### config.mk
export PLATFORM = asap7
export DESIGN_NAME = fwd_hazard_unit
export DESIGN_NICKNAME = d
export VERILOG_FILES = /design/src/rtl/fwd_hazard_unit.sv
export SDC_FILE = /design/constraint.sdc
export NUM_CORES = 1
export LEC_CHECK = 0
export BUFFER_PORTS_ARGS = -buffer_cell BUFx2_ASAP7_75t_R
export CORE_ASPECT_RATIO = 0.9
export CORE_MARGIN = 2
export CORE_UTILIZATION = 50
export CORNER = TC
export DETAILED_ROUTE_END_ITERATION = 12
export HOLD_SLACK_MARGIN = 3.0
export PLACE_DENSITY = 0.73
export SLEW_MARGIN = 20
export SYNTH_ARGS = -nofsm -noshare
export SYNTH_HDL_FRONTEND = slang
export SYNTH_SLANG_ARGS = --single-unit
export TNS_END_PERCENT = 20
### constraint.sdc
# times in ps, capacitances in fF
create_clock -name clk_i -period 625 [get_ports clk_i]
set_input_delay 125 -clock clk_i [delete_from_list [all_inputs] [get_ports clk_i]]
set_output_delay 125 -clock clk_i [all_outputs]
set_load 3 [all_outputs]
### src/rtl/fwd_hazard_unit.sv
// fwd_hazard_unit
//   Forwarding and load-use hazard unit for the pipelined CPU. Tracks the
//   destination records of instructions from EX through the last producer
//   stage that can forward. It produces per-operand bypass selects for EX and
//   a load-use stall request for IF/ID. The unit also keeps a saturating count
//   of load-use stall cycles.
//
// Ports
//   clk_i, rst_i     clock, asynchronous active-high reset
//   stall_i          global freeze from the cache; every record and the counter hold
//   flush_i          squash the ID instruction (taken branch); EX receives a bubble
//   id_rs_i          ID source addresses, operand j at [j*ADDR_W +: ADDR_W]
//   id_rs_used_i     bit j set when source j is really read
//   id_rd_i          ID destination address
//   id_regwrite_i    ID instruction writes the register file
//   id_memread_i     ID instruction is a load
//   fwd_sel_o        per EX operand: 0 = register file, k = producer stage k
//   hazard_stall_o   load-use stall request (hold PC and IF/ID)
//   stall_cnt_o      saturating count of load-use stall cycles
module fwd_hazard_unit #(
  parameter int ADDR_W  = 5,
  parameter int NUM_SRC = 2,
  parameter int DEPTH   = 2,
  parameter int SEL_W   = $clog2(DEPTH + 1),
  parameter int CNT_W   = 16
) (
  input  logic                        clk_i,
  input  logic                        rst_i,
  input  logic                        stall_i,
  input  logic                        flush_i,
  input  logic [NUM_SRC*ADDR_W-1:0]   id_rs_i,
  input  logic [NUM_SRC-1:0]          id_rs_used_i,
  input  logic [ADDR_W-1:0]           id_rd_i,
  input  logic                        id_regwrite_i,
  input  logic                        id_memread_i,
  output logic [NUM_SRC*SEL_W-1:0]    fwd_sel_o,
  output logic                        hazard_stall_o,
  output logic [CNT_W-1:0]            stall_cnt_o
);

  // Source fields and the load flag matter only while a record sits in EX.
  // The producer stages therefore carry just rd and regwrite. This is
  // externally identical to shifting the whole record down the pipe.
  logic [NUM_SRC*ADDR_W-1:0] exRs;
  logic [NUM_SRC-1:0]        exRsUsed;
  logic                      exMemRead;
  logic [ADDR_W-1:0]         recRd [DEPTH+1];
  logic [DEPTH:0]            recRegWrite;

  logic [CNT_W-1:0]          stallCnt;
  logic [NUM_SRC*SEL_W-1:0]  fwdSel;
  logic                      rsMatch;
  logic                      hazard;

  // Scan from the oldest producer down to the youngest so that the youngest
  // match overwrites older ones.
  always_comb begin
    fwdSel = '0;
    for (int unsigned j = 0; j < NUM_SRC; j++) begin
      for (int unsigned k = DEPTH; k >= 1; k--) begin
        if (recRegWrite[k] && (recRd[k] != '0) && exRsUsed[j] &&
            (recRd[k] == exRs[j*ADDR_W +: ADDR_W])) begin
          fwdSel[j*SEL_W +: SEL_W] = SEL_W'(k);
        end
      end
    end
  end

  always_comb begin
    rsMatch = 1'b0;
    for (int unsigned j = 0; j < NUM_SRC; j++) begin
      if (id_rs_used_i[j] && (id_rs_i[j*ADDR_W +: ADDR_W] == recRd[0])) begin
        rsMatch = 1'b1;
      end
    end
  end

  assign hazard = exMemRead & recRegWrite[0] & (recRd[0] != '0) & rsMatch;

  always_ff @(posedge clk_i or posedge rst_i) begin
    if (rst_i) begin
      for (int unsigned k = 0; k <= DEPTH; k++) begin
        recRd[k] <= '0;
      end
      recRegWrite <= '0;
      exRs        <= '0;
      exRsUsed    <= '0;
      exMemRead   <= 1'b0;
      stallCnt    <= '0;
    end else if (!stall_i) begin
      for (int unsigned k = 1; k <= DEPTH; k++) begin
        recRd[k]       <= recRd[k-1];
        recRegWrite[k] <= recRegWrite[k-1];
      end
      if (hazard || flush_i) begin
        recRd[0]       <= '0;
        recRegWrite[0] <= 1'b0;
        exRs           <= '0;
        exRsUsed       <= '0;
        exMemRead      <= 1'b0;
      end else begin
        recRd[0]       <= id_rd_i;
        recRegWrite[0] <= id_regwrite_i;
        exRs           <= id_rs_i;
        exRsUsed       <= id_rs_used_i;
        exMemRead      <= id_memread_i;
      end
      if (hazard && (stallCnt != '1)) begin
        stallCnt <= stallCnt + CNT_W'(1);
      end
    end
  end

  assign fwd_sel_o      = fwdSel;
  assign hazard_stall_o = hazard;
  assign stall_cnt_o    = stallCnt;

endmodule
### asap7_excerpts/config.mk
# Excerpt of asap7/config.mk
# A value set with ?= is a default, which the design's own settings replace.
export DONT_USE_CELLS          = *x1p*_ASAP7* *xp*_ASAP7*
export DONT_USE_CELLS          += SDF* ICG*
export IO_PLACER_H             ?= M4
export IO_PLACER_V             ?= M5
export MIN_ROUTING_LAYER       ?= M2
export MIN_CLK_ROUTING_LAYER   ?= M4
export MAX_ROUTING_LAYER       ?= M7
### asap7_excerpts/tech.lef
# Excerpt of asap7/lef/asap7_tech_1x_201209.lef
LAYER M2
  TYPE ROUTING ;
  DIRECTION HORIZONTAL ;
  WIDTH 0.018 ;
  PITCH 0.045 0.036 ;
END M2
LAYER M3
  TYPE ROUTING ;
  DIRECTION VERTICAL ;
  PITCH 0.036 ;
  WIDTH 0.018 ;
END M3
LAYER M4
  TYPE ROUTING ;
  DIRECTION HORIZONTAL ;
  PITCH 0.048 ;
  WIDTH 0.024 ;
END M4
LAYER M5
  TYPE ROUTING ;
  DIRECTION VERTICAL ;
  PITCH 0.048 ;
  WIDTH 0.024 ;
END M5
LAYER M6
  TYPE ROUTING ;
  DIRECTION HORIZONTAL ;
  PITCH 0.064 ;
  WIDTH 0.032 ;
END M6
LAYER M7
  TYPE ROUTING ;
  DIRECTION VERTICAL ;
  PITCH 0.064 ;
  WIDTH 0.032 ;
  TYPE ROUTING ;
  DIRECTION VERTICAL ;
END M7
# Excerpt of asap7/lef/asap7sc7p5t_28_R_1x_220121a.lef
SITE asap7sc7p5t
  CLASS CORE ;
  SIZE 0.054 BY 0.270 ;
END asap7sc7p5t
### asap7_excerpts/setRC.tcl
# Excerpt of asap7/setRC.tcl
# Resistance in kohm and capacitance in fF, per um of wire. Final timing uses extracted values instead.
set_layer_rc -layer M2 -resistance 4.62311E-02 -capacitance 1.84542E-01
set_layer_rc -layer M3 -resistance 3.63251E-02 -capacitance 1.53955E-01
set_layer_rc -layer M4 -resistance 2.03083E-02 -capacitance 1.89434E-01
set_layer_rc -layer M5 -resistance 1.93005E-02 -capacitance 1.71593E-01
set_layer_rc -layer M6 -resistance 1.18619E-02 -capacitance 1.76146E-01
set_layer_rc -layer M7 -resistance 1.25311E-02 -capacitance 1.47030E-01
set_wire_rc -signal -resistance 3.23151E-02 -capacitance 1.73323E-01
set_wire_rc -clock -resistance 5.13971E-02 -capacitance 1.44549E-01
### asap7_excerpts/cells.lib
/* An excerpt, not the whole library; the values are those that the flow read. It holds, for a
   selection of cell families, the type with the most instances after synthesis of run 1. Some cells
   of the worst setup path after synthesis of run 1 are included. Delay tables are given for some
   arcs of that path. Units and nominal conditions, the same in each file, are given once. Other
   cells, attributes and tables are omitted. */
/* asap7/lib/NLDM/asap7sc7p5t_AO_RVT_TT_nldm_211120.lib.gz */
library (asap7sc7p5t_AO_RVT_TT_nldm_211120) {
  delay_model : table_lookup;
  capacitive_load_unit (1,ff);
  leakage_power_unit : "1pW";
  time_unit : "1ps";
  voltage_unit : "1V";
  input_threshold_pct_fall : 50;
  input_threshold_pct_rise : 50;
  nom_temperature : 25;
  nom_voltage : 0.7;
  output_threshold_pct_fall : 50;
  output_threshold_pct_rise : 50;
  slew_lower_threshold_pct_fall : 10;
  slew_lower_threshold_pct_rise : 10;
  slew_upper_threshold_pct_fall : 90;
  slew_upper_threshold_pct_rise : 90;
  operating_conditions (PVT_0P7V_25C) {
    process : 1;
    temperature : 25;
    voltage : 0.7;
  }
  cell (AO32x1_ASAP7_75t_R) {
    area : 0.11664;
    leakage_power () {
      value : 118.948;
    }
    pin (Y) {
      direction : output;
      function : "(A1 * A2 * A3) + (B1 * B2)";
    }
    pin (A1) {
      direction : input;
      capacitance : 0.502399;
    }
    pin (A2) {
      direction : input;
      capacitance : 0.416872;
    }
    pin (A3) {
      direction : input;
      capacitance : 0.465327;
    }
    pin (B1) {
      direction : input;
      capacitance : 0.443051;
    }
    pin (B2) {
      direction : input;
      capacitance : 0.401133;
    }
  }
}
/* asap7/lib/NLDM/asap7sc7p5t_INVBUF_RVT_TT_nldm_220122.lib.gz */
library (asap7sc7p5t_INVBUF_RVT_TT_nldm_211120) {
  lu_table_template (delay_template_7x7_x1) {
    variable_1 : input_net_transition;
    variable_2 : total_output_net_capacitance;
  }
  cell (BUFx3_ASAP7_75t_R) {
    area : 0.08748;
    pin (Y) {
      direction : output;
      function : "A";
      timing () {
        related_pin : "A";
        timing_sense : positive_unate;
        timing_type : combinational;
        cell_fall (delay_template_7x7_x1) {
          index_1 ("5, 10, 20, 40, 80, 160, 320");
          index_2 ("1.44, 2.88, 5.76, 11.52, 23.04, 46.08, 92.16");
          values ( \
            "16.6395, 18.8667, 22.6254, 29.2754, 41.9648, 67.0208, 116.975", \
            "18.3329, 20.5664, 24.3236, 30.9962, 43.6936, 68.7655, 118.733", \
            "22.0225, 24.2364, 27.9728, 34.4761, 47.1618, 72.2073, 122.171", \
            "28.2286, 30.5576, 34.4179, 41.1153, 53.6814, 78.6843, 128.637", \
            "36.802, 39.3076, 43.3931, 50.3196, 63.009, 88.0221, 137.98", \
            "48.5232, 51.374, 55.7983, 62.9923, 75.8811, 100.929, 150.946", \
            "64.3952, 67.6884, 72.6856, 80.5673, 93.6845, 118.575, 168.232" \
          );
        }
      }
    }
    pin (A) {
      direction : input;
      capacitance : 0.62959;
    }
  }
  cell (INVx1_ASAP7_75t_R) {
    area : 0.04374;
    leakage_power () {
      value : 51.1588;
    }
    pin (Y) {
      direction : output;
      function : "!A";
    }
    pin (A) {
      direction : input;
      capacitance : 0.619928;
    }
  }
}
/* asap7/lib/NLDM/asap7sc7p5t_SEQ_RVT_TT_nldm_220123.lib */
library (asap7sc7p5t_SEQ_RVT_TT_nldm_220123) {
  cell (DFFASRHQNx1_ASAP7_75t_R) {
    area : 0.37908;
    leakage_power () {
      value : 288.555;
    }
    pin (QN) {
      direction : output;
      function : "IQN";
    }
    pin (CLK) {
      direction : input;
      capacitance : 0.462899;
    }
    pin (D) {
      direction : input;
      capacitance : 0.561679;
    }
    pin (RESETN) {
      direction : input;
      capacitance : 0.73979;
    }
    pin (SETN) {
      direction : input;
      capacitance : 1.07945;
    }
    ff (IQN,IQNN) {
      clear : "!SETN";
      clocked_on : "CLK";
      next_state : "!D";
      preset : "!RESETN";
    }
  }
}
/* asap7/lib/NLDM/asap7sc7p5t_SIMPLE_RVT_TT_nldm_211120.lib.gz */
library (asap7sc7p5t_SIMPLE_RVT_TT_nldm_211120) {
  lu_table_template (delay_template_7x7_x1) {
    variable_1 : input_net_transition;
    variable_2 : total_output_net_capacitance;
  }
  cell (AND4x1_ASAP7_75t_R) {
    area : 0.10206;
    pin (Y) {
      direction : output;
      function : "(A * B * C * D)";
      timing () {
        related_pin : "D";
        timing_sense : positive_unate;
        timing_type : combinational;
        cell_rise (delay_template_7x7_x1) {
          index_1 ("5, 10, 20, 40, 80, 160, 320");
          index_2 ("0.72, 1.44, 2.88, 5.76, 11.52, 23.04, 46.08");
          values ( \
            "29.5886, 33.749, 40.7354, 53.0173, 76.1411, 121.677, 212.504", \
            "30.4969, 34.6569, 41.6379, 53.9234, 77.0467, 122.586, 213.414", \
            "32.0554, 36.2086, 43.1849, 55.4628, 78.6047, 124.145, 214.974", \
            "34.6562, 38.8643, 45.865, 58.1706, 81.3226, 126.866, 217.701", \
            "38.5655, 42.8539, 50.0161, 62.5208, 85.8363, 131.424, 222.226", \
            "44.3207, 48.7929, 56.1568, 68.806, 92.2608, 138.17, 229.015", \
            "52.2976, 57.1565, 64.9363, 77.9742, 101.703, 147.589, 238.849" \
          );
        }
      }
    }
    pin (A) {
      direction : input;
      capacitance : 0.59462;
    }
    pin (B) {
      direction : input;
      capacitance : 0.552521;
    }
    pin (C) {
      direction : input;
      capacitance : 0.549304;
    }
    pin (D) {
      direction : input;
      capacitance : 0.567779;
    }
  }
  cell (OR4x1_ASAP7_75t_R) {
    area : 0.10206;
    leakage_power () {
      value : 88.8269;
    }
    pin (Y) {
      direction : output;
      function : "(A) + (B) + (C) + (D)";
    }
    pin (A) {
      direction : input;
      capacitance : 0.596175;
    }
    pin (B) {
      direction : input;
      capacitance : 0.551855;
    }
    pin (C) {
      direction : input;
      capacitance : 0.547777;
    }
    pin (D) {
      direction : input;
      capacitance : 0.567232;
    }
  }
  cell (XNOR2x2_ASAP7_75t_R) {
    area : 0.16038;
    leakage_power () {
      value : 236.537;
    }
    pin (Y) {
      direction : output;
      function : "(A * B) + (!A * !B)";
    }
    pin (A) {
      direction : input;
      capacitance : 0.972655;
    }
    pin (B) {
      direction : input;
      capacitance : 0.940348;
    }
  }
}
* Word-level counts from Yosys, hierarchy flattened
Index checks and enable logic that the tools add are counted.
** Word-level totals
- Register bits :: 47
- Output and inout bits :: 21
** Cells by class
- Bitwise operators :: 4
- Muxes and demuxes :: 11
- Reductions and logical operators :: 18
- Add/subtract/negate cells :: 1
- Equality and inequality tests :: 7
** Operators by type and width (count)
- $eq A5 B5 Y1 :: 6
- $add A16 B1 Y16 const B :: 1
- $ne A16 B16 Y1 const B :: 1
- $reduce_bool A5 Y1 :: 3
- $logic_and A1 B1 Y1 :: 13
- $mux W10 :: 1
- $mux W2 :: 5
- $mux W5 :: 1
- $mux W1 :: 4
- $and A1 B1 Y1 :: 3
- $reduce_and A2 Y1 :: 1
- $logic_or A1 B1 Y1 :: 1
- $not A1 Y1 :: 1

* Longest topological paths before layout
Gate-level depths: netlist of run 1.
- Word-level depth :: 7
- Mapped depth :: 6

* Worst setup path before layout of run 1
Ideal clock, no wire load.
- Path type :: input port to output port
- Start point :: in id_rs_i[2]
- End point :: out hazard_stall_o
- Data required time :: 500.0 ps
- Path buffers :: 1
- Data arrival time :: 299.7 ps
- Setup slack :: 200.3 ps
- Cell stages on the path :: 6
- Cell sequence :: XOR2x2 > AND4x1 > AOI22x1 > OR4x1 > BUFx3 > INVx1
** On the way
- Longest elaborated chain between the ends :: 5
** Ends and longest elaborated chain
- start: declaration :: line 31 : input logic [NUM_SRC*ADDR_W-1:0] id_rs_i,
- $eq A5 B5 Y1 :: line 72 : if (id_rs_used_i[j] && (id_rs_i[j*ADDR_W +: ADDR_W] == recRd[0])) begin
- $logic_and A1 B1 Y1 :: line 72
- $mux W1 (2 in series) :: line 72
- $and A1 B1 Y1 :: line 78 : assign hazard = exMemRead & recRegWrite[0] & (recRd[0] != '0) & rsMatch;
- end: declaration :: line 37 : output logic hazard_stall_o,
No other way between the ends.

* Final worst setup path of run 1
- Start point :: reg recRd[12] (netlist name)
- End point :: out hazard_stall_o
** On the way
- Longest elaborated chain between the ends :: 5
** Ends and longest elaborated chain
- start: declaration :: line 47 : logic [ADDR_W-1:0] recRd [DEPTH+1];
- start signal: indexed assignment :: line 92 : recRd[k] <= recRd[k-1];
- $eq A5 B5 Y1 :: line 72
- $logic_and A1 B1 Y1 :: line 72
- $mux W1 (2 in series) :: line 72
- $and A1 B1 Y1 (*) :: line 78
Every way passes the cells marked *; elsewhere a longest branch is shown, timed or not.

* Use of the excerpt's cells after synthesis of run 1
** Cells by type
- DFFASRHQNx1 :: count 47, area 17.817 um2
- INVx1 :: count 45, area 1.968 um2
- XNOR2x2 :: count 20, area 3.208 um2
- AO32x1 :: count 19, area 2.216 um2
- OR4x1 :: count 18, area 1.837 um2
- AND4x1 :: count 5, area 0.510 um2
- BUFx3 :: count 4, area 0.350 um2
- other types (17) :: count 85, area 9.608 um2
- total :: count 243, area 37.514 um2

* Worst setup path after synthesis of run 1, arc by arc
Ideal clock, no wire load.
** Launch
- Path type :: input port to output port
- Arrival at the input port :: 125.0 ps
** Arc by arc
- XOR2x2 :: pins B to Y, edge in and out fall to rise, input transition 0.0 ps, fanout 1, output load 0.57 fF, cell delay 28.5 ps
- AND4x1 :: pins D to Y, edge in and out rise to rise, input transition 9.4 ps, fanout 1, output load 1.21 fF, cell delay 33.2 ps
- AOI22x1 :: pins A2 to Y, edge in and out rise to fall, input transition 18.9 ps, fanout 8, output load 4.25 fF, cell delay 22.9 ps
- OR4x1 :: pins D to Y, edge in and out fall to fall, input transition 35.2 ps, fanout 2, output load 1.26 fF, cell delay 45.2 ps
- BUFx3 :: pins A to Y, edge in and out fall to fall, input transition 18.0 ps, fanout 10, output load 4.34 fF, cell delay 25.4 ps
- INVx1 :: pins A to Y, edge in and out fall to rise, input transition 14.5 ps, fanout 1, output load 3.00 fF, cell delay 19.5 ps
** At the end point
- Data arrival time :: 299.7 ps
- Data required time :: 500.0 ps
- Setup slack :: 200.3 ps

==> impl_metrics.env, run 1 <==
export IMPL_io_buffers=43
export IMPL_crit_reg2reg_launch="recRd[13]$_DFFE_PP0N_"
export IMPL_worst_pin_slew_ps=208
export IMPL_synth_distinct_cells=24
export IMPL_avgSynthCellArea_um2=0.154
export IMPL_clk_pin_slew_ps=42
export IMPL_hold_viol=0
export IMPL_coreArea_um2=71.0
export IMPL_path_delay_family="simple AND/OR/NAND/NOR gates"
export IMPL_reg2regPathDepth=6
export IMPL_fillCellCount=387
export IMPL_fmax_mhz=2100
export IMPL_synth_seq_cells=47
export IMPL_drc=0
export IMPL_clock_skew_ps=6.20
export IMPL_yosysWarnings=1
export IMPL_period_minus_slack_ps=475
export IMPL_rrSetupSlack_ps=281
export IMPL_routedWlPerCell_um=1.88
export IMPL_worst_path_buf_inv=2
export IMPL_htreeDepth=2
export IMPL_grt_pass1_vias=2294
export IMPL_fin_tns_setup_ps=0
export IMPL_path_depth=6
export IMPL_max_vdd_ir_drop_mv=0.986
export IMPL_synth_commonest_cells="DFFASRHQNx1 (47), INVx1 (45), XNOR2x2 (20)"
export IMPL_n_antenna_cell=0
export IMPL_nets=353
export IMPL_place_area_um2=43.7
export IMPL_cts_resized=0
export IMPL_yosys_area_top_type="DFFASRHQNx1"
export IMPL_drive_gt1_frac=0.335
export IMPL_die_w_um=13.1
export IMPL_yosys_most_used_dff="DFFASRHQNx1"
export IMPL_power_density_nw_per_um2=3570
export IMPL_io_pins=44
export IMPL_cts_hold_buf=0
export IMPL_leakagePower_nw=28.6
export IMPL_status="completed"
export IMPL_initial_utilization=0.528
export IMPL_wl_m3_um=327
export IMPL_path_class="reg -> out"
export IMPL_relSlewSlack=0.349
export IMPL_async_reset_ff_frac=1.00
export IMPL_area_delta_synth_final_pct=18.3
export IMPL_cp_endpoint="hazard_stall_o"
export IMPL_fin_area_um2=44.4
export IMPL_clockBufferDepth=2
export IMPL_routed_top_layer="M5"
export IMPL_drtPass1Iterations=3
export IMPL_clock_latency_ps=58
export IMPL_yosys_top_cells_area="DFFASRHQNx1 (47%), XNOR2x2 (8.6%), XOR2x2 (8.1%), AO32x1 (5.9%), INVx1 (5.2%)"
export IMPL_wl_m2_um=285
export IMPL_grtUsageTotal=0.0567
export IMPL_via_count=2512
export IMPL_drtIter0Drc=109
export IMPL_arrival_ps=350
export IMPL_cap_violations=0
export IMPL_dp_hpwl_um=557
export IMPL_cts_buffers=5
export IMPL_multi_input_comb_area_um2=16.9
export IMPL_synth_area_um2=37.5
export IMPL_drv_slew=0
export IMPL_crit_path_end_kind="output port"
export IMPL_globalRouteOverflowTotal=0
export IMPL_cts_setup_buffers=0
export IMPL_cts_tree="built"
export IMPL_syn_inst=243
export IMPL_max_stage_delay_ps=82
export IMPL_critPathLaunchType="flop"
export IMPL_hp_class="reg -> reg"
export IMPL_grt_pass1_wl_um=1180
export IMPL_postRouteAntennaNets=0
export IMPL_synth_most_common_cell="DFFASRHQNx1"
export IMPL_place_congestion=0.554
export IMPL_route_m4_wl_um=69
export IMPL_synth_top_area_frac=0.475
export IMPL_seq_area_um2=17.8
export IMPL_viasPerCell=6.46
export IMPL_cts_sinks=47
export IMPL_cp_required_ps=500
export IMPL_r2r_end="exRs[9]$_DFFE_PP0N_"
export IMPL_final_period_utilization=0.760
export IMPL_die_y_um=12.2
export IMPL_grt_max_degree=48
export IMPL_hold_depth=2
export IMPL_wirelength_um=730
export IMPL_rsz0062_at_grt="no"
export IMPL_crit_fanout=17
export IMPL_ys_seq_area_frac=0.475
export IMPL_worstPathCellList="XOR2x2 > AND4x1 > AOI22x1 > OR4x1 > INVx1 > BUFx2"
export IMPL_crit_slowest_cell="DFFASRHQNx1"
export IMPL_finalSetupViolations=0
export IMPL_critPathLaunch="recRd[12]$_DFFE_PP0N_"
export IMPL_num_rows=29
export IMPL_cts_root_buf="BUFx2"
export IMPL_die_area_um2=160
==> logic make-up after synthesis <==
group	share of synthesized area
AOI/OAI and AO/OA	0.115
and+or+nand+nor	0.154
xor gates and xnor gates	0.181
buffers and inverters	0.0735
DFF	0.475
other	0.00117
==> registers in the layout, indices dropped and copies added (netlist names) <==
name and cells:
exRsUsed 2, recRd 15, exMemRead 1, stall_cnt_o 16, exRs 10, recRegWrite 3
==> tightest hold or removal path, stage by stage (launching register included) <==
cell	delay, ps
DFFASRHQNx1	66
NAND2x1	11
OA21x2	17
==> stage by stage <==
stage               total power [W]  utilization  hold WS, ps  cells  setup slack [ps]
CTS                        0.000159        0.625         70.7    389               146
global route               0.000165        0.625         73.5    389               133
detailed placement         0.000116        0.615         72.8    381               154
finish                     0.000159        0.625         69.6    389               150
floorplan                  0.000109            -         69.3    289               200
global placement           0.000115        0.615         72.5    381               156
==> placed cells by master (no fill, tap or decap) <==
cell	synthesis	layout
OR2x2	2	2
OR4x1	18	18
TIEHIx1	1	47
OR5x1	3	3
NAND2x1	13	13
AND4x1	5	5
NOR2x1	6	6
INVx1	45	44
INVx2	0	1
AO21x1	2	2
BUFx2	6	49
XOR2x2	19	19
XNOR2x2	20	20
DFFASRHQNx1	47	47
AOI22x1	1	1
OA211x2	1	1
OAI21x1	1	1
OR3x1	7	7
AND5x1	4	4
BUFx3	4	1
OA21x2	13	13
INVx5	0	1
AO32x1	19	19
AND2x2	2	2
BUFx8	0	1
XNOR2x1	3	3
AO31x2	1	1
==> cell type report <==
type                    count  area share
multi-input cells         140       0.381
clock buffers               7      0.0138
tie cells                  47      0.0463
flip-flops and latches     47       0.401
clock inverters             1     0.00230
inverters                  45      0.0447
repair buffers             44      0.0726
well taps                  58      0.0381
==> metal layers <==
| layer | vias up | global-route usage |
|---|---|---|
| M1 | 948 | - |
| M2 | 1360 | 0.129 |
| M3 | 166 | 0.102 |
| M4 | 38 | 0.0198 |
| M5 | 0 | 0.0276 |
| M6 | 0 | 0 |
| M7 | - | 0 |
==> power by group <==
group           total, W  internal, W  switching [W]
sequential     0.0000765    0.0000679     0.00000861
combinational  0.0000369    0.0000214      0.0000155
clock          0.0000452    0.0000161      0.0000291
total           0.000159     0.000105      0.0000531
==> how the worst min path moves through the flow <==
stage | startpoint | end
3_3_place_gp | exRsUsed[1]$_DFFE_PP0N_ | exRsUsed[1]$_DFFE_PP0N_
2_1_floorplan | exRsUsed[0]$_DFFE_PP0N_ | exRsUsed[0]$_DFFE_PP0N_
3_5_place_dp | exRsUsed[1]$_DFFE_PP0N_ | exRsUsed[1]$_DFFE_PP0N_
6_report | recRegWrite[2]$_DFFE_PP0N_ | recRegWrite[2]$_DFFE_PP0N_
5_1_grt | exMemRead$_DFFE_PP0N_ | exMemRead$_DFFE_PP0N_
4_1_cts | exRsUsed[1]$_DFFE_PP0N_ | exRsUsed[1]$_DFFE_PP0N_
No activity file was read; power rests on OpenSTA's default activity.
==> run 2: changes to the inputs <==
--- a/config.mk
+++ b/config.mk
@@ -12,7 +12,7 @@
 export CORNER = TC
 export DETAILED_ROUTE_END_ITERATION = 12
 export HOLD_SLACK_MARGIN = 3.0
-export PLACE_DENSITY = 0.73
+export PLACE_DENSITY = 0.76
 export SLEW_MARGIN = 20
 export SYNTH_ARGS = -nofsm -noshare
 export SYNTH_HDL_FRONTEND = slang
==> constraint.sdc (replaced) <==
# times in ps, capacitances in fF
create_clock -name clk_i -period 430 [get_ports clk_i]
set_input_delay 86 -clock clk_i [delete_from_list [all_inputs] [get_ports clk_i]]
set_output_delay 86 -clock clk_i [all_outputs]
set_load 3 [all_outputs]
==> run 2 against run 1 <==
Net effect: die area is the same; flip-flop and latch count unchanged; worst setup slack got worse by 110 ps; critical endpoint is now fwd_sel_o[1]; routed wire length down 0.27%; global-route usage fell by 0.17 points; cell count is the same; largest power group unchanged; hold slack worse by 23 ps; sequential power rose by 45%.
==> impl_metrics.env, run 2 (synthesis results as in run 1) <==
export IMPL_final_core_util=0.623
export IMPL_viasPerCell=6.53
export IMPL_io_buffers=43
export IMPL_cts_tree="built"
export IMPL_arrival_ps=304
export IMPL_finalSetupViolations=0
export IMPL_route_m4_wl_um=63
export IMPL_coreArea_um2=71.0
export IMPL_cts_hold_buf=0
export IMPL_clk_pin_slew_ps=39
export IMPL_grtUsageTotal=0.0551
export IMPL_crit_slowest_cell="DFFASRHQNx1"
export IMPL_die_w_um=13.1
export IMPL_leakagePower_nw=28.5
export IMPL_clock_skew_ps=5.54
export IMPL_area_delta_synth_final_pct=18.0
export IMPL_routed_top_layer="M5"
export IMPL_worst_pin_slew_ps=212
export IMPL_fmax_mhz=2560
export IMPL_wl_m2_um=276
export IMPL_p_total_w=0.000217
export IMPL_globalRouteOverflowTotal=0
export IMPL_postRouteAntennaNets=0
export IMPL_wl_m3_um=354
export IMPL_critPathLaunchType="flop"
export IMPL_period_minus_slack_ps=390
export IMPL_clock_latency_ps=55
export IMPL_rsz0062_at_grt="no"
export IMPL_drtIter0Drc=130
export IMPL_fillCellCount=392
export IMPL_final_cell_mix="BUFx2 (49), DFFASRHQNx1 (47), TIEHIx1 (47), INVx1 (44), XNOR2x2 (20)"
export IMPL_htreeDepth=2
export IMPL_drtPass1Iterations=4
export IMPL_hp_class="in -> reg"
export IMPL_hold_viol=0
export IMPL_pre_cts_ws_ps=81.6
export IMPL_relSlewSlack=0.337
export IMPL_die_area_um2=160
export IMPL_initial_utilization=0.528
export IMPL_num_rows=29
export IMPL_drv_slew=0
export IMPL_final_common_cell="BUFx2"
export IMPL_n_antenna_cell=0
export IMPL_cap_violations=0
export IMPL_status="completed"
export IMPL_io_pins=44
export IMPL_cts_resized=0
export IMPL_max_stage_delay_ps=85
export IMPL_grt_pass1_wl_um=1170
export IMPL_place_congestion=0.569
export IMPL_drc=0
export IMPL_cts_sinks=47
export IMPL_path_class="reg -> out"
export IMPL_clockBufferDepth=2
export IMPL_worstPathCellList="XOR2x2 > OR4x1 > OR4x1 > AND4x1 > BUFx2"
export IMPL_routedWlPerCell_um=1.87
export IMPL_power_density_nw_per_um2=4910
export IMPL_wirelength_um=728
export IMPL_dp_hpwl_um=551
export IMPL_crit_path_end_kind="output port"
export IMPL_setup_ws_ps=39.6
export IMPL_cts_buffers=5
export IMPL_grt_max_degree=48
export IMPL_cts_setup_buffers=0
export IMPL_largest_reg_flops=16
export IMPL_max_vdd_ir_drop_mv=1.31
export IMPL_die_y_um=12.2
export IMPL_cp_required_ps=344
export IMPL_nets=355
export IMPL_via_count=2540
export IMPL_crit_fanout=5
export IMPL_crit_top_cell="OR4x1"
export IMPL_drive_gt1_frac=0.335
export IMPL_final_period_utilization=0.908
export IMPL_grt_pass1_vias=2320
export IMPL_cts_root_buf="BUFx2"
export IMPL_fin_tns_setup_ps=0
-- run 2: cell count changes in the layout (fill, tap and decap cells not counted), sizes merged --
| cell | delta |
|---|---|
| INV | -1 |
| BUF | +1 |
-- run 2: area by class of cell --
cell class | count | area [um^2] | share of cell area
Clock buffer | 6 | 0.437 | 0.00988
Inverter | 45 | 1.98 | 0.0448
Tie cell | 47 | 2.06 | 0.0464
Tap cell | 58 | 1.69 | 0.0382
Sequential cell | 47 | 17.8 | 0.402
Timing Repair Buffer | 46 | 3.40 | 0.0767
Multi-Input combinational cell | 140 | 16.9 | 0.382
-- run 2: per-stage QoR --
step | std cells | hold slack [ps] | area [um^2]
2_1_floorplan | 289 | 69.3 | 39.5
3_5_place_dp | 383 | 73.1 | 43.8
5_1_grt | 389 | 41.2 | 44.3
3_3_place_gp | 383 | 72.4 | 43.8
6_report | 389 | 46.1 | 44.3
4_1_cts | 389 | 44.6 | 44.3
-- run 2: worst paths after layout --
| kind | endpoint | startpoint | slack, ps | depth (start not counted) |
|---|---|---|---|---|
| min | recRegWrite[0]$_DFFE_PP0N_ | id_regwrite_i | 46 | 2 |
| min in group asynchronous | stall_cnt_o[9]$_DFFE_PP0P_ | rst_i | 68 | 2 |
| max | fwd_sel_o[1] | recRd[5]$_DFFE_PP0N_ | 40 | 5 |
| min reg2reg | exRsUsed[1]$_DFFE_PP0N_ | exRsUsed[1]$_DFFE_PP0N_ | 71 | 2 |
| max in group asynchronous | stall_cnt_o[5]$_DFFE_PP0P_ | rst_i | 310 | 2 |
| max reg2reg | stall_cnt_o[6]$_DFFE_PP0P_ | recRd[11]$_DFFE_PP0N_ | 125 | 6 |
-- run 2: layer usage --
layer / up-vias / GRT usage
M1: 950 / -
M2: 1387 / 0.123
M3: 165 / 0.107
M4: 38 / 0.0181
M5: 0 / 0.0198
M6: 0 / 0
M7: - / 0
-- run 2: critical path: cells and delay by family, from the launching register on --
kind / cells / cell delay (ps)
flip-flops: 1 / 85
buffers and inverters: 1 / 23
AND/OR/NAND/NOR: 3 / 102
XOR/XNOR: 1 / 39
-- run 2: power breakdown --
| part | switching (W) | internal [W] |
|---|---|---|
| Combinational | 0.0000228 | 0.0000314 |
| Clock | 0.0000376 | 0.0000143 |
| Sequential | 0.0000125 | 0.0000987 |
==> run 3: changes to the inputs <==
--- a/config.mk
+++ b/config.mk
@@ -13,6 +13,7 @@
 export DETAILED_ROUTE_END_ITERATION = 12
 export HOLD_SLACK_MARGIN = 3.0
 export PLACE_DENSITY = 0.76
+export REMOVE_ABC_BUFFERS = 1
 export SLEW_MARGIN = 20
 export SYNTH_ARGS = -nofsm -noshare
 export SYNTH_HDL_FRONTEND = slang
==> run 3 against run 2 <==
Net effect: total power increased by 8.9%; global-route usage up 0.12 points; sequential share of layout area is 0.34 points lower; routed wire length grew 1.8%; die area is the same; count of clock-buffer cells in the layout up 1; clock skew shrank 0.12 ps; via count rose by 1.6%; flip-flop and latch count unchanged; first-iteration DRC count decreased by 42%; critical path depth is 1 higher; cell area rose by 0.86%; critical endpoint is now hazard_stall_o.
==> impl_metrics.env, run 3 (synthesis results as in run 1) <==
export IMPL_clock_skew_ps=5.42
export IMPL_fmax_mhz=2530
export IMPL_coreArea_um2=71.0
export IMPL_final_period_utilization=0.920
export IMPL_crit_path_end_kind="output port"
export IMPL_cts_tree="built"
export IMPL_dp_hpwl_um=566
export IMPL_hold_depth=2
export IMPL_clk_pin_slew_ps=41
export IMPL_drtIter0Drc=76
export IMPL_wirelength_um=741
export IMPL_rrSetupSlack_ps=118
export IMPL_nets=355
export IMPL_worstPathCellList="XOR2x2 > AND4x1 > AOI22x1 > OR4x1 > INVx1 > BUFx2"
export IMPL_reg2regPathDepth=5
export IMPL_cp_required_ps=344
export IMPL_io_buffers=43
export IMPL_grt_pass1_vias=2399
export IMPL_final_cell_mix="BUFx2 (48), DFFASRHQNx1 (47), TIEHIx1 (47), INVx1 (44), XNOR2x2 (20)"
export IMPL_cts_resized=0
export IMPL_crit_reg2reg_launch="recRd[13]$_DFFE_PP0N_"
export IMPL_cts_setup_buffers=0
export IMPL_r2r_end="stall_cnt_o[3]$_DFFE_PP0P_"
export IMPL_postRouteAntennaNets=0
export IMPL_place_congestion=0.553
export IMPL_relSlewSlack=0.330
export IMPL_path_class="reg -> out"
export IMPL_die_y_um=12.2
export IMPL_route_m4_wl_um=75
export IMPL_power_density_nw_per_um2=5300
export IMPL_die_area_um2=160
export IMPL_worst_pin_slew_ps=214
export IMPL_final_core_util=0.629
export IMPL_routedWlPerCell_um=1.90
export IMPL_crit_slowest_cell="DFFASRHQNx1"
export IMPL_die_w_um=13.1
export IMPL_hold_viol=0
export IMPL_hold_end="exMemRead$_DFFE_PP0N_"
export IMPL_largest_reg_flops=16
export IMPL_num_rows=29
export IMPL_grt_max_degree=48
export IMPL_critPathLaunchType="flop"
export IMPL_leakagePower_nw=29.1
export IMPL_drtPass1Iterations=4
export IMPL_cap_violations=0
export IMPL_rsz0062_at_grt="no"
export IMPL_arrival_ps=309
export IMPL_fillCellCount=401
export IMPL_htreeDepth=2
export IMPL_hp_class="in -> reg"
export IMPL_cts_hold_buf=0
export IMPL_wl_m2_um=274
export IMPL_cts_root_buf="BUFx2"
export IMPL_grtUsageTotal=0.0562
export IMPL_initial_utilization=0.528
export IMPL_finalSetupViolations=0
export IMPL_grt_pass1_wl_um=1200
export IMPL_status="completed"
export IMPL_max_stage_delay_ps=84
export IMPL_crit_fanout=4
export IMPL_area_delta_synth_final_pct=19.0
export IMPL_via_count=2581
export IMPL_drv_slew=0
export IMPL_max_vdd_ir_drop_mv=1.58
export IMPL_clockBufferDepth=2
export IMPL_clock_latency_ps=55
export IMPL_drc=0
export IMPL_cts_sinks=47
export IMPL_wl_m3_um=356
export IMPL_period_minus_slack_ps=395
export IMPL_drive_gt1_frac=0.339
export IMPL_cts_buffers=5
export IMPL_hold_start="id_memread_i"
export IMPL_fin_tns_setup_ps=0
export IMPL_io_pins=44
export IMPL_viasPerCell=6.60
export IMPL_n_antenna_cell=0
export IMPL_globalRouteOverflowTotal=0
export IMPL_final_common_cell="BUFx2"
run 3: cell count changes in the layout (fill, tap and decap cells not counted), sizes merged:
cell,change
BUF,+1
INV,+1
run 3: stage by stage:
step,total power [W],instance area [um^2],cells,setup WS (ps),hold WS (ps)
global route,0.000245,44.7,391,23.4,39.9
floorplan,0.000156,38.7,279,42.4,68.0
CTS,0.000237,44.7,391,32.8,43.6
detailed placement,0.000168,43.8,383,78.8,73.2
finish,0.000237,44.7,391,34.6,44.6
global placement,0.000168,43.8,383,79.5,72.2
run 3: worst max path at each step:
stage	cells after the start	slack (ps)	startpoint	endpoint
6_report	6	35	recRd[12]$_DFFE_PP0N_	hazard_stall_o
5_1_grt	6	23	recRd[12]$_DFFE_PP0N_	hazard_stall_o
4_1_cts	6	33	recRd[12]$_DFFE_PP0N_	hazard_stall_o
3_5_place_dp	7	79	id_rs_i[2]	hazard_stall_o
3_3_place_gp	7	79	id_rs_i[9]	hazard_stall_o
2_1_floorplan	5	42	id_rs_i[2]	hazard_stall_o
run 3: final cells by class:
type,count,area (um^2),area share
clock buffers,7,0.744,0.0167
clock inverters,1,0.0729,0.00163
tie cells,47,2.06,0.0460
multi-input cells,140,16.9,0.378
inverters,45,1.98,0.0444
well taps,58,1.69,0.0379
repair buffers,46,3.40,0.0761
flip-flops and latches,47,17.8,0.399
run 3: metal layers:
metal  track usage  share of wire  vias up
M3           0.110           0.48      166
M1               -              -      951
M6               0              0        0
M2           0.124           0.37     1429
M4          0.0219           0.10       35
M7               0              0        -
M5          0.0172          0.046        0
run 3: worst max-delay path: cells and delay by family, from the launching register on:
kind / cells / cell delay (ps)
flip-flops: 1 / 84
buffers and inverters: 2 / 34
XOR/XNOR: 1 / 42
AND/OR/NAND/NOR: 2 / 78
AO/OA/AOI/OAI: 1 / 16
run 3: power breakdown:
group	internal (W)	switching (W)
logic	0.0000314	0.0000227
clock network	0.0000304	0.0000407
registers	0.0000986	0.0000127
